**src/rtl/can_pkg.sv**
```systemverilog
// -----------------------------------------------------------------------------
// can_pkg
// Shared CAN definitions used by the bit de-stuffer and the frame decoder.
//   can_mode_e     : de-stuffer operating mode (encoding 3 is treated as bypass)
//   CAN_RECESSIVE  : logic level of a recessive bus bit
//   can_gray()     : binary to gray conversion, used on the FD stuff count
//   can_parity()   : even parity, used on the gray-coded FD stuff count
// -----------------------------------------------------------------------------
package can_pkg;

    typedef enum logic [1:0] {
        CAN_BYPASS  = 2'd0,
        CAN_DYNAMIC = 2'd1,
        CAN_FIXED   = 2'd2
    } can_mode_e;

    localparam logic CAN_RECESSIVE = 1'b1;

    // Wide enough for any stuff counter width in use; callers zero-extend.
    localparam int CAN_FN_W = 8;

    function automatic logic [CAN_FN_W-1:0] can_gray(input logic [CAN_FN_W-1:0] bin);
        return bin ^ (bin >> 1);
    endfunction

    function automatic logic can_parity(input logic [CAN_FN_W-1:0] val);
        return ^val;
    endfunction

endpackage

```
**src/rtl/can_destuff.sv**
```systemverilog
// -----------------------------------------------------------------------------
// can_destuff
// CAN / CAN FD bit de-stuffer placed between the bit-timing sampler and the
// frame decoder. On every sample strobe the received bit is either forwarded
// as a data bit or removed as an expected stuff bit; a stuff bit of the wrong
// polarity raises a stuff error. Modes: bypass, classic dynamic stuffing, and
// FD fixed-interval stuffing. Dynamic stuff bits are counted for the FD
// stuff-count field.
//
// Parameters
//   CONSEC    : equal-bit run length after which a dynamic stuff bit follows
//   FIXED_INT : data bits between fixed stuff bits in FIXED mode
//   CNT_W     : width of stuff_cnt
// Ports
//   clkin     in   system clock (posedge)
//   rstn      in   asynchronous active-low reset
//   clr       in   synchronous restart at SOF; wins over a coincident bit_vld
//   mode      in   0 bypass, 1 dynamic, 2 fixed, 3 bypass; sampled at bit_vld
//   bit_vld   in   one-cycle strobe at the sample point
//   bit_in    in   sampled bus bit (0 = dominant)
//   out_vld   out  strobe: out_bit carries a data bit
//   out_bit   out  de-stuffed data bit (holds between strobes)
//   stuff_vld out  strobe: a correct stuff bit was removed
//   err_p     out  strobe: stuff error on this bit
//   err       out  sticky stuff error, cleared by clr / rstn
//   stuff_cnt out  dynamic stuff bits removed since clr, wrapping
// All outputs are registered, one clkin cycle after bit_vld.
// -----------------------------------------------------------------------------
module can_destuff
    import can_pkg::*;
#(
    parameter int CONSEC    = 5,
    parameter int FIXED_INT = 4,
    parameter int CNT_W     = 3
) (
    input  logic             clkin,
    input  logic             rstn,
    input  logic             clr,
    input  logic [1:0]       mode,
    input  logic             bit_vld,
    input  logic             bit_in,
    output logic             out_vld,
    output logic             out_bit,
    output logic             stuff_vld,
    output logic             err_p,
    output logic             err,
    output logic [CNT_W-1:0] stuff_cnt
);

    localparam logic [3:0] CONSEC_L    = 4'(CONSEC);
    localparam logic [3:0] FIXED_INT_L = 4'(FIXED_INT);

    // State
    logic             r_last;
    logic [3:0]       r_run;
    logic             r_expect;
    logic [3:0]       r_fcnt;
    can_mode_e        r_pmode;
    logic             r_err;
    logic [CNT_W-1:0] r_stuff_cnt;
    logic             r_out_vld;
    logic             r_out_bit;
    logic             r_stuff_vld;
    logic             r_err_p;

    // Next-state
    logic             w_last_next;
    logic [3:0]       w_run_next;
    logic             w_expect_next;
    logic [3:0]       w_fcnt_next;
    can_mode_e        w_pmode_next;
    logic             w_err_next;
    logic [CNT_W-1:0] w_stuff_cnt_next;
    logic             w_out_vld_next;
    logic             w_out_bit_next;
    logic             w_stuff_vld_next;
    logic             w_err_p_next;

    can_mode_e        w_mode;
    logic [3:0]       w_run_inc;
    logic             w_polarity_ok;

    // Encoding 3 is not a real mode and behaves like bypass.
    assign w_mode = (mode == 2'd3) ? CAN_BYPASS : can_mode_e'(mode);

    // Run length including the current bit; saturates so a stale run carried
    // in from another mode can never wrap back into range.
    assign w_run_inc = (bit_in != r_last) ? 4'd1 :
                       (r_run == 4'hF)    ? r_run : (r_run + 4'd1);

    // A stuff bit must have the opposite polarity to the previous bus bit.
    assign w_polarity_ok = (bit_in != r_last);

    always_comb begin
        w_last_next      = r_last;
        w_run_next       = r_run;
        w_expect_next    = r_expect;
        w_fcnt_next      = r_fcnt;
        w_pmode_next     = r_pmode;
        w_err_next       = r_err;
        w_stuff_cnt_next = r_stuff_cnt;
        w_out_vld_next   = 1'b0;
        w_out_bit_next   = r_out_bit;
        w_stuff_vld_next = 1'b0;
        w_err_p_next     = 1'b0;

        if (clr) begin
            w_last_next      = CAN_RECESSIVE;
            w_run_next       = 4'd0;
            w_expect_next    = 1'b0;
            w_fcnt_next      = 4'd0;
            w_pmode_next     = CAN_BYPASS;
            w_err_next       = 1'b0;
            w_stuff_cnt_next = '0;
            w_out_bit_next   = CAN_RECESSIVE;
        end else if (bit_vld) begin
            w_pmode_next = w_mode;
            w_last_next  = bit_in;

            case (w_mode)
                CAN_DYNAMIC: begin
                    w_fcnt_next = 4'd0;
                    // A pending stuff expectation only survives if we stayed
                    // in dynamic mode.
                    if (r_expect && (r_pmode == CAN_DYNAMIC)) begin
                        if (w_polarity_ok) begin
                            w_stuff_vld_next = 1'b1;
                            w_stuff_cnt_next = r_stuff_cnt + 1'b1;
                        end else begin
                            w_err_p_next = 1'b1;
                            w_err_next   = 1'b1;
                        end
                        // The stuff bit itself starts the next run.
                        w_run_next    = 4'd1;
                        w_expect_next = 1'b0;
                    end else begin
                        w_out_vld_next = 1'b1;
                        w_out_bit_next = bit_in;
                        w_run_next     = w_run_inc;
                        w_expect_next  = (w_run_inc == CONSEC_L);
                    end
                end

                CAN_FIXED: begin
                    w_expect_next = 1'b0;
                    // The first bit after entering FIXED is a stuff bit.
                    if ((r_pmode != CAN_FIXED) || (r_fcnt == FIXED_INT_L)) begin
                        if (w_polarity_ok) begin
                            w_stuff_vld_next = 1'b1;
                        end else begin
                            w_err_p_next = 1'b1;
                            w_err_next   = 1'b1;
                        end
                        w_fcnt_next = 4'd0;
                    end else begin
                        w_out_vld_next = 1'b1;
                        w_out_bit_next = bit_in;
                        w_fcnt_next    = r_fcnt + 4'd1;
                    end
                end

                default: begin
                    w_out_vld_next = 1'b1;
                    w_out_bit_next = bit_in;
                    w_run_next     = 4'd1;
                    w_expect_next  = 1'b0;
                    w_fcnt_next    = 4'd0;
                end
            endcase
        end
    end

    always_ff @(posedge clkin or negedge rstn) begin
        if (!rstn) begin
            r_last      <= CAN_RECESSIVE;
            r_run       <= 4'd0;
            r_expect    <= 1'b0;
            r_fcnt      <= 4'd0;
            r_pmode     <= CAN_BYPASS;
            r_err       <= 1'b0;
            r_stuff_cnt <= '0;
            r_out_vld   <= 1'b0;
            r_out_bit   <= CAN_RECESSIVE;
            r_stuff_vld <= 1'b0;
            r_err_p     <= 1'b0;
        end else begin
            r_last      <= w_last_next;
            r_run       <= w_run_next;
            r_expect    <= w_expect_next;
            r_fcnt      <= w_fcnt_next;
            r_pmode     <= w_pmode_next;
            r_err       <= w_err_next;
            r_stuff_cnt <= w_stuff_cnt_next;
            r_out_vld   <= w_out_vld_next;
            r_out_bit   <= w_out_bit_next;
            r_stuff_vld <= w_stuff_vld_next;
            r_err_p     <= w_err_p_next;
        end
    end

    assign out_vld   = r_out_vld;
    assign out_bit   = r_out_bit;
    assign stuff_vld = r_stuff_vld;
    assign err_p     = r_err_p;
    assign err       = r_err;
    assign stuff_cnt = r_stuff_cnt;

endmodule

```
**config.mk**
```make
export PLATFORM = asap7
export DESIGN_NAME = can_destuff
export DESIGN_NICKNAME = d
export VERILOG_FILES = /design/src/rtl/can_pkg.sv /design/src/rtl/can_destuff.sv
export SDC_FILE = /design/constraint.sdc
export NUM_CORES = 1
export LEC_CHECK = 0
export BUFFER_PORTS_ARGS = -buffer_cell BUFx2_ASAP7_75t_R
export CORE_MARGIN = 1
export CORE_UTILIZATION = 32
export CORNER = TC
export CTS_CLUSTER_SIZE = 10
export DETAILED_ROUTE_END_ITERATION = 8
export PLACE_DENSITY = 0.6
export SKIP_LAST_GASP = 1
export SYNTH_ARGS = -nofsm -noshare
export SYNTH_HDL_FRONTEND = slang
export SYNTH_SLANG_ARGS = --single-unit
```
**constraint.sdc**
```tcl
# times in ps, capacitances in fF
create_clock -name clkin -period 300 [get_ports clkin]
set_input_delay 30 -clock clkin [delete_from_list [all_inputs] [get_ports clkin]]
set_output_delay 30 -clock clkin [all_outputs]
set_load 10 [all_outputs]
```
==> results of run 1 <==
==> layout by cell type (no fill, tap or decap) <==
cell         netlist  final
BUFx2              0     18
AND2x2             6      6
INVx3              1      1
INVx2              1      1
AND4x1             2      2
OR5x1              1      1
NOR2x1             7      7
AO21x1             5      5
OR4x1              2      2
OA211x2            1      1
AND2x4             1      1
TIEHIx1            1     20
OAI21x1            6      6
XNOR2x1            2      2
OR3x1              6      6
XOR2x2             1      1
AND3x1             6      6
AOI21x1            1      1
AO221x2            1      1
INVx1             18     18
XNOR2x2            3      3
NAND2x1            5      5
OA21x2             5      5
NAND3x1            2      2
AOI22x1            1      1
OR3x2              2      2
AO32x1             3      3
DFFASRHQNx1       20     20
OR2x2              2      2
XOR2x1             1      1
==> worst max-delay path by stage <==
stage / depth (start not counted) / end / slack (ps) / start
floorplan: 5 / r_expect / 71 / r_last
global placement: 5 / r_expect / 63 / r_last
detailed placement: 5 / r_expect / 60 / r_last
CTS: 5 / r_expect / 57 / r_last
global route: 5 / r_expect / 49 / r_last
finish: 5 / r_expect / 57 / r_last
==> flip-flops by register name, indices dropped and copies added, names as in the netlist, 2 cells and up <==
signal and cells:
stuff_cnt 3, r_fcnt 4, r_run 4, r_pmode 2
==> per-layer routing <==
metal	up-vias	track usage
M2	617	0.09586
M4	8	0.01341
M6	0	0
M3	44	0.08867
M1	427	-
M5	0	0.01652
M7	-	0
==> logic make-up (layout without fill, tap and decap cells) <==
logic type | Yosys count | after routing
AND/OR/NAND/NOR | 42 | 42
AO/OA/AOI/OAI | 23 | 23
buffers and inverters | 22 | 38
flip-flops | 20 | 20
XOR/XNOR | 7 | 7
other | 1 | 20
==> power groups by stage <==
stage / combinational, µW / clock [µW] / sequential [µW]
2_1_floorplan: 21.4 / 0 / 53.8
3_3_place_gp: 26.7 / 0 / 54.0
3_5_place_dp: 27.0 / 0 / 54.0
4_1_cts: 27.3 / 34.9 / 52.3
5_1_grt: 28.7 / 36.4 / 52.4
6_report: 27.2 / 33.1 / 52.3
==> final cells by class <==
class                      instances  area [µm²]  share of cell area
clock buffer                       3      0.2187             0.01099
inverter                          20      0.9185             0.04615
multi-input combinational         72       7.698              0.3868
sequential                        20       7.582              0.3810
tap                               52       1.516             0.07619
tie                               20      0.8748             0.04396
timing repair buffer              15       1.094             0.05495
==> critical path, stage by stage (launching register included) <==
cell and delay (ps):
DFFASRHQNx1 77, XOR2x1 38, AND3x1 37, NAND3x1 19, OR3x1 38, OAI21x1 16
==> what timing repair did <==
action,in CTS,in global routing
endpoints found under the hold margin,18,0
gates resized for setup,0,0
hold buffers,1,0
==> per-stage QoR <==
step                cell area (µm²)  utilization
CTS                           19.90       0.3977
global placement              19.61       0.3919
finish                        19.90       0.3977
floorplan                     17.25            -
global route                  19.90       0.3977
detailed placement            19.61       0.3919
==> flow_summary.toml, run 1 <==
[logic_synthesis]
async_reset_ff_frac = 1.000
synth_compound_area_frac = 0.1545
synthSimpleGateAreaFrac = 0.2433
ys_ff_latch = 20
synth_xor_area_frac = 0.07105
synth_area_leaders = "DFFASRHQNx1 46%, INVx1 4.8%, OAI21x1 4.3%, NOR2x1 3.7%, AND2x2 3.2%"
yosysMostFrequentCell = "DFFASRHQNx1"
synth_comb_area_leader = "simple AND/OR/NAND/NOR gates"
seq_area_frac_synth = 0.4618
synth_top_area_cell = "DFFASRHQNx1"
netlist_instances = 115
syn_avg_cell_area_um2 = 0.1428
synth_top_area_frac = 0.4618
syn_area_um2 = 16.42
yosys_warnings = 1
synth_commonest_cells = "20 x DFFASRHQNx1, 18 x INVx1, 7 x NOR2x1"
synth_adder_area_share = 0
synth.distinct_cells = 30
ys.flop_type = "DFFASRHQNx1"

[timing]
post-route-min-period_ps = 242.7
worst_slack_ps = 57.32
slew_viol_final = 0
finalSetupViolCount = 0
setup_tns_ps = 0
hold_viol = 0
rsz0062_at_grt = "no"
fmax_mhz = 4121
finClkSkew_ps = 3.739
min_period_over_period = 0.8089
holdWs_ps = 5.310
relSlewSlack = 0.7092
worst_pin_slew_ps = 93.05

[power_and_ir_drop]
swShare = 0.3767
p_int_uw = 70.14
p_total_uw = 112.6
vdd_drop_max_uv = 1146
pwr-share-seq = 0.465
powerDensity_mw_per_mm2 = 5655
p_comb_frac = 0.242
clockPowerShare = 0.294
total_leakage_power_uw = 0.01294
switchingPower_uw = 42.40

[clocking]
cts_buffers = 3
clockRootBuffer = "BUFx2"
post-cts-setup-buffers = 0
htree_num_levels = 1
path_clk_slew_ps = 32
clock-sinks = 20
clock_latency_ps = 45
cts_buffer_depth = 2
tritoncts = "done"

[detailed_routing]
vias = 1096
wl_per_cell_um = 1.391
firstDrtPassIters = 2
dr_wl_m3_um = 139
vias_per_cell = 5.426
ant_nets = 0
maxUsedRoutingLayer = "M5"
m2Wirelength_um = 115
drt_drc_violations_left = 0
drt_iter0_markers = 28
wirelength_um = 281
dr_wl_m4_um = 19

[global_route]
grt_pass1_wl_um = 482
first_global_vias = 1094
grt_max_degree = 21
grt_usage = 0.04415
grt_overflow_total = 0

[worst_setup_path]
crit_type = "reg2reg"
ff2ff_path_depth = 5
cp_data_arrival_time_ps = 271
crit_path_start_kind = "flip-flop"
r2r_slack_ps = 57
r2r_start = "r_last"
crit_fanout = 5
r2r-end = "r_expect"
cp.required_ps = 328
critPathCaptureType = "flip-flop"

[place]
globalplace.congestion = 0.4904
place_ws_ps = 60.24
place_hpwl_um = 220
place_inst = 198
io_buffers = 14

[die]
initial_core_util = 0.3281
fp-row-count = 26
boundaryPins = 15
dieHeight_um = 9.162
die_area_um2 = 83.94
design.core.area_um2 = 50.04
die_w_um = 9.162

[min_path]
hold_class = "in2async"

[finish]
nets = 159
stdcell_count = 202
fillers = 247
drive_above_1_share = 0.2800
syn_to_final_growth_pct = 21.23
diodes = 0

[outcome]
status = "finished, final reports clean"

[job]
cap_violations = 0
Note: power is estimated with default switching activity, not from simulation.
==> run 2: changes to the inputs <==
==> constraint.sdc (replaced) <==
# times in ps, capacitances in fF
create_clock -name clkin -period 235 [get_ports clkin]
set_input_delay 23.5 -clock clkin [delete_from_list [all_inputs] [get_ports clkin]]
set_output_delay 23.5 -clock clkin [all_outputs]
set_load 10 [all_outputs]
==> flow_summary.toml, run 2 (synthesis gave the netlist of run 1 again) <==
[clocking]
clockRootBuffer = "BUFx2"
cts_buffer_depth = 2
cts_buffers = 3
clock-sinks = 20
clock_latency_ps = 48
tritoncts = "done"
path_clk_slew_ps = 37
htree_num_levels = 1

[power_and_ir_drop]
powerDensity_mw_per_mm2 = 7246
p_comb_frac = 0.254
vdd_drop_max_uv = 1884
p_int_uw = 93.76
p_total_uw = 152.9
total_leakage_power_uw = 0.01458
switchingPower_uw = 59.10
clockPowerShare = 0.311
pwr-share-seq = 0.435
swShare = 0.3866

[global_route]
grt_pass1_wl_um = 497
grt_overflow_total = 0
grt_usage = 0.04610
grt_max_degree = 19
first_global_vias = 1071

[timing]
relSlewSlack = 0.7525
rsz0062_at_grt = "yes"
finalSetupViolCount = 0
fmax_mhz = 4368
hold_viol = 0
post-route-min-period_ps = 228.9
finClkSkew_ps = 4.784
worst_pin_slew_ps = 79.20
min_period_over_period = 0.9742
slew_viol_final = 0

[worst_setup_path]
crit_type = "reg2reg"
crit_fanout = 5
r2r_slack_ps = 6
ff2ff_path_depth = 5
r2r-end = "out_bit"
critPathCaptureType = "flip-flop"
r2r_start = "r_pmode[1]"
cp.required_ps = 268
crit_path_start_kind = "flip-flop"
cp_data_arrival_time_ps = 262

[finish]
syn_to_final_growth_pct = 28.51
mostFrequentLayoutCell = "BUFx2"
nets = 169
fillers = 258
seq_area_um2 = 7.582
layout_common_cells = "22 x BUFx2, 20 x DFFASRHQNx1, 20 x TIEHIx1"
multi_input_area_um2 = 8.004
drive_above_1_share = 0.3478
finish.utilization = 0.4216
diodes = 0

[detailed_routing]
wl_per_cell_um = 1.413
drt_drc_violations_left = 0
drt_iter0_markers = 20
vias = 1169
vias_per_cell = 5.488
wirelength_um = 301
firstDrtPassIters = 2
ant_nets = 0

[die]
die_w_um = 9.162
fp-row-count = 26
design.core.area_um2 = 50.04
boundaryPins = 15
die_area_um2 = 83.94
dieHeight_um = 9.162
initial_core_util = 0.3281

[place]
place_hpwl_um = 231.6
globalplace.congestion = 0.4949
io_buffers = 14

[outcome]
status = "finished, final reports clean"

[job]
cap_violations = 0

[min_path]
hold_class = "in2async"
-- run 2: cell types whose count changed in the layout (fill, tap and decap cells not counted), sizes merged --
cell  delta
BUF     +10
INV      +1
-- run 2: final cells by class --
class | instances | area share
inverters | 20 | 0.04354
flip-flops and latches | 20 | 0.3594
multi-input cells | 72 | 0.3794
tie cells | 20 | 0.04147
clock buffers | 3 | 0.01037
well taps | 52 | 0.07187
repair buffers | 25 | 0.09053
clock inverters | 1 | 0.003455
-- run 2: through the flow --
stage | TNS, ps | setup WS, ps | hold slack, ps | instances | cell area (µm²)
3_3_place_gp | 0 | 7.651 | 39.74 | 201 | 19.87
6_report | 0 | 6.057 | 7.317 | 213 | 21.10
4_1_cts | 0 | 3.281 | 1.221 | 209 | 20.46
5_1_grt | -1.457 | -1.457 | 5.856 | 213 | 21.10
3_5_place_dp | 0 | 3.348 | 40.24 | 201 | 19.87
2_1_floorplan | 0 | 5.773 | -3.168 | 134 | 17.25
-- run 2: worst max-delay path, stage by stage (launching register included) --
cell	delay, ps
DFFASRHQNx1	65
INVx2	13
OR3x2	42
OR3x2	46
NAND3x1	15
AO221x2	33
-- run 2: how the worst max path moves through the flow --
stage,from,to,slack [ps],cells past startpoint
2_1_floorplan,r_last,r_expect,6,5
3_3_place_gp,r_pmode[1],err_p,8,5
3_5_place_dp,r_last,r_expect,3,5
4_1_cts,r_last,r_expect,3,5
5_1_grt,r_last,r_run[0],-1,6
6_report,r_pmode[1],out_bit,6,5
-- run 2: metal layers --
layer / global-route usage / vias to the layer above / part of all wire / wire (µm)
M1: - / 446 / - / -
M2: 0.1042 / 657 / 0.41 / 123
M3: 0.08867 / 60 / 0.49 / 148
M4: 0.02011 / 6 / 0.080 / 24
M5: 0.01151 / 0 / 0.013 / 4
M6: 0 / 0 / 0 / 0
M7: 0 / - / 0 / 0
-- run 2: timing repair --
| action | 4_1_cts | 5_1_grt |
|---|---|---|
| resized for setup | 0 | 4 |
| setup endpoints to repair | 0 | 6 |
| hold endpoints to repair | 20 | 1 |
| hold buffers | 4 | 1 |
| setup buffers | 0 | 3 |
-- run 2: power groups by stage --
| stage | clock [µW] | combinational [µW] | sequential, µW |
|---|---|---|---|
| finish | 47.6 | 38.8 | 66.4 |
| detailed placement | 0 | 35.9 | 68.8 |
| global placement | 0 | 35.6 | 68.7 |
| floorplan | 0 | 27.3 | 68.7 |
| CTS | 49.1 | 37.2 | 66.4 |
| global route | 52.2 | 40.9 | 66.6 |
==> run 3: changes to the inputs <==
--- a/config.mk
+++ b/config.mk
@@ -7,11 +7,13 @@
 export LEC_CHECK = 0
 export BUFFER_PORTS_ARGS = -buffer_cell BUFx2_ASAP7_75t_R
 export CORE_MARGIN = 1
-export CORE_UTILIZATION = 32
+export CORE_UTILIZATION = 29
 export CORNER = TC
 export CTS_CLUSTER_SIZE = 10
 export DETAILED_ROUTE_END_ITERATION = 8
-export PLACE_DENSITY = 0.6
+export MAX_ROUTING_LAYER = M5
+export PLACE_DENSITY = 0.56
+export REMOVE_ABC_BUFFERS = 1
 export SKIP_LAST_GASP = 1
 export SYNTH_ARGS = -nofsm -noshare
 export SYNTH_HDL_FRONTEND = slang
==> flow_summary.toml, run 3 (synthesis gave the netlist of run 1 again) <==
[outcome]
status = "finished, final reports clean"

[die]
design.core.area_um2 = 54.33
initial_core_util = 0.3022
die_w_um = 9.524
fp-row-count = 27
dieHeight_um = 9.524
boundaryPins = 15
die_area_um2 = 90.71

[clocking]
cts_buffers = 3
path_clk_slew_ps = 38
clock_latency_ps = 48
clockRootBuffer = "BUFx2"
cts_buffer_depth = 2
clock-sinks = 20
htree_num_levels = 1
tritoncts = "done"

[timing]
finClkSkew_ps = 3.999
slew_viol_final = 0
post-route-min-period_ps = 230.7
rsz0062_at_grt = "yes"
relSlewSlack = 0.7449
setup_tns_ps = 0
min_period_over_period = 0.9818
finalSetupViolCount = 0
fmax_mhz = 4334
worst_pin_slew_ps = 81.62
hold_viol = 0
worst_slack_ps = 4.286

[finish]
nets = 169
mostFrequentLayoutCell = "BUFx2"
syn_to_final_growth_pct = 27.09
layout_common_cells = "22 x BUFx2, 20 x DFFASRHQNx1, 20 x TIEHIx1"
stdcell_count = 215
drive_above_1_share = 0.3354
diodes = 0

[detailed_routing]
drt_iter0_markers = 9
vias_per_cell = 5.233
wirelength_um = 298
wl_per_cell_um = 1.386
drt_drc_violations_left = 0
firstDrtPassIters = 3
ant_nets = 0
vias = 1125

[global_route]
grt_usage = 0.05818
first_global_vias = 1155
grt_pass1_wl_um = 503
grt_overflow_total = 0
grt_max_degree = 19

[worst_setup_path]
critPathCaptureType = "flip-flop"
r2r_slack_ps = 4
crit_type = "reg2reg"
crit_fanout = 5
cp.required_ps = 265
crit_path_start_kind = "flip-flop"
cp_data_arrival_time_ps = 261

[power_and_ir_drop]
powerDensity_mw_per_mm2 = 7342
total_leakage_power_uw = 0.01431
vdd_drop_max_uv = 1717

[min_path]
hold_class = "in2reg"

[place]
place_hpwl_um = 224.9
globalplace.congestion = 0.5974
place_inst = 203
place_ws_ps = 4.555
io_buffers = 14

[job]
cap_violations = 0
run 3: changes by cell type in the layout (fill, tap and decap cells not counted):
| cell | before | now |
|---|---|---|
| AND3x2 | 0 | 1 |
| AND3x4 | 1 | 0 |
| NAND2x1 | 4 | 5 |
| NAND2x2 | 1 | 0 |
| NAND3x1 | 1 | 2 |
| NAND3x2 | 1 | 0 |
run 3: worst paths after layout:
kind / startpoint / to / cells after the start
min in group asynchronous: rstn / out_bit / 4
max reg2reg: r_last / r_run[2] / 5
min: bit_in / err_p / 3
max: r_last / r_run[2] / 5
max in group asynchronous: rstn / r_fcnt[2] / 5
min reg2reg: r_run[3] / r_run[3] / 1
run 3: layout make-up:
cell class	count	area (µm²)
tap	54	1.575
sequential	20	7.582
clock inverter	1	0.07290
clock buffer	3	0.2187
timing repair buffer	25	1.910
multi-input combinational	72	7.713
fill	297	33.46
inverter	20	0.9185
tie	20	0.8748
run 3: repair_timing:
action                                  in CTS  in global routing
hold buffers                                 5                  0
endpoints found under the setup margin       0                  4
resized for setup                            0                  1
endpoints found under the hold margin       21                  0
setup buffers                                0                  3
run 3: worst max-delay path: stages, from the launching register on:
cell and delay [ps]:
DFFASRHQNx1 72, XOR2x1 35, AND3x2 36, NAND3x1 17, OR3x1 38, OAI21x1 15
run 3: metrics by stage:
stage,util,hold slack [ps],total power (µW),instance area [µm²]
2_1_floorplan,-,-3.168,93.80,17.07
3_5_place_dp,0.3669,40.93,104.5,19.93
5_1_grt,0.3841,2.471,159.9,20.86
4_1_cts,0.3790,3.041,154.4,20.59
3_3_place_gp,0.3669,40.15,104.4,19.93
6_report,0.3841,4.998,153.2,20.86
run 3: per-layer routing:
| layer | wire length (µm) | global-route usage | vias to the layer above |
|---|---|---|---|
| M7 | 0 | - | - |
| M6 | 0 | - | 0 |
| M3 | 157 | 0.09562 | 37 |
| M5 | 8 | 0.01536 | 0 |
| M1 | - | - | 448 |
| M4 | 17 | 0.01424 | 9 |
| M2 | 115 | 0.09114 | 631 |
run 3: power by group:
| part | total, µW | switching [µW] | leakage [µW] | internal [µW] |
|---|---|---|---|---|
| Sequential | 66.4 | 2.49 | 0.00300 | 63.9 |
| Combinational | 37.8 | 23.5 | 0.0110 | 14.3 |
| Clock | 49.0 | 33.9 | 0.000281 | 15.1 |
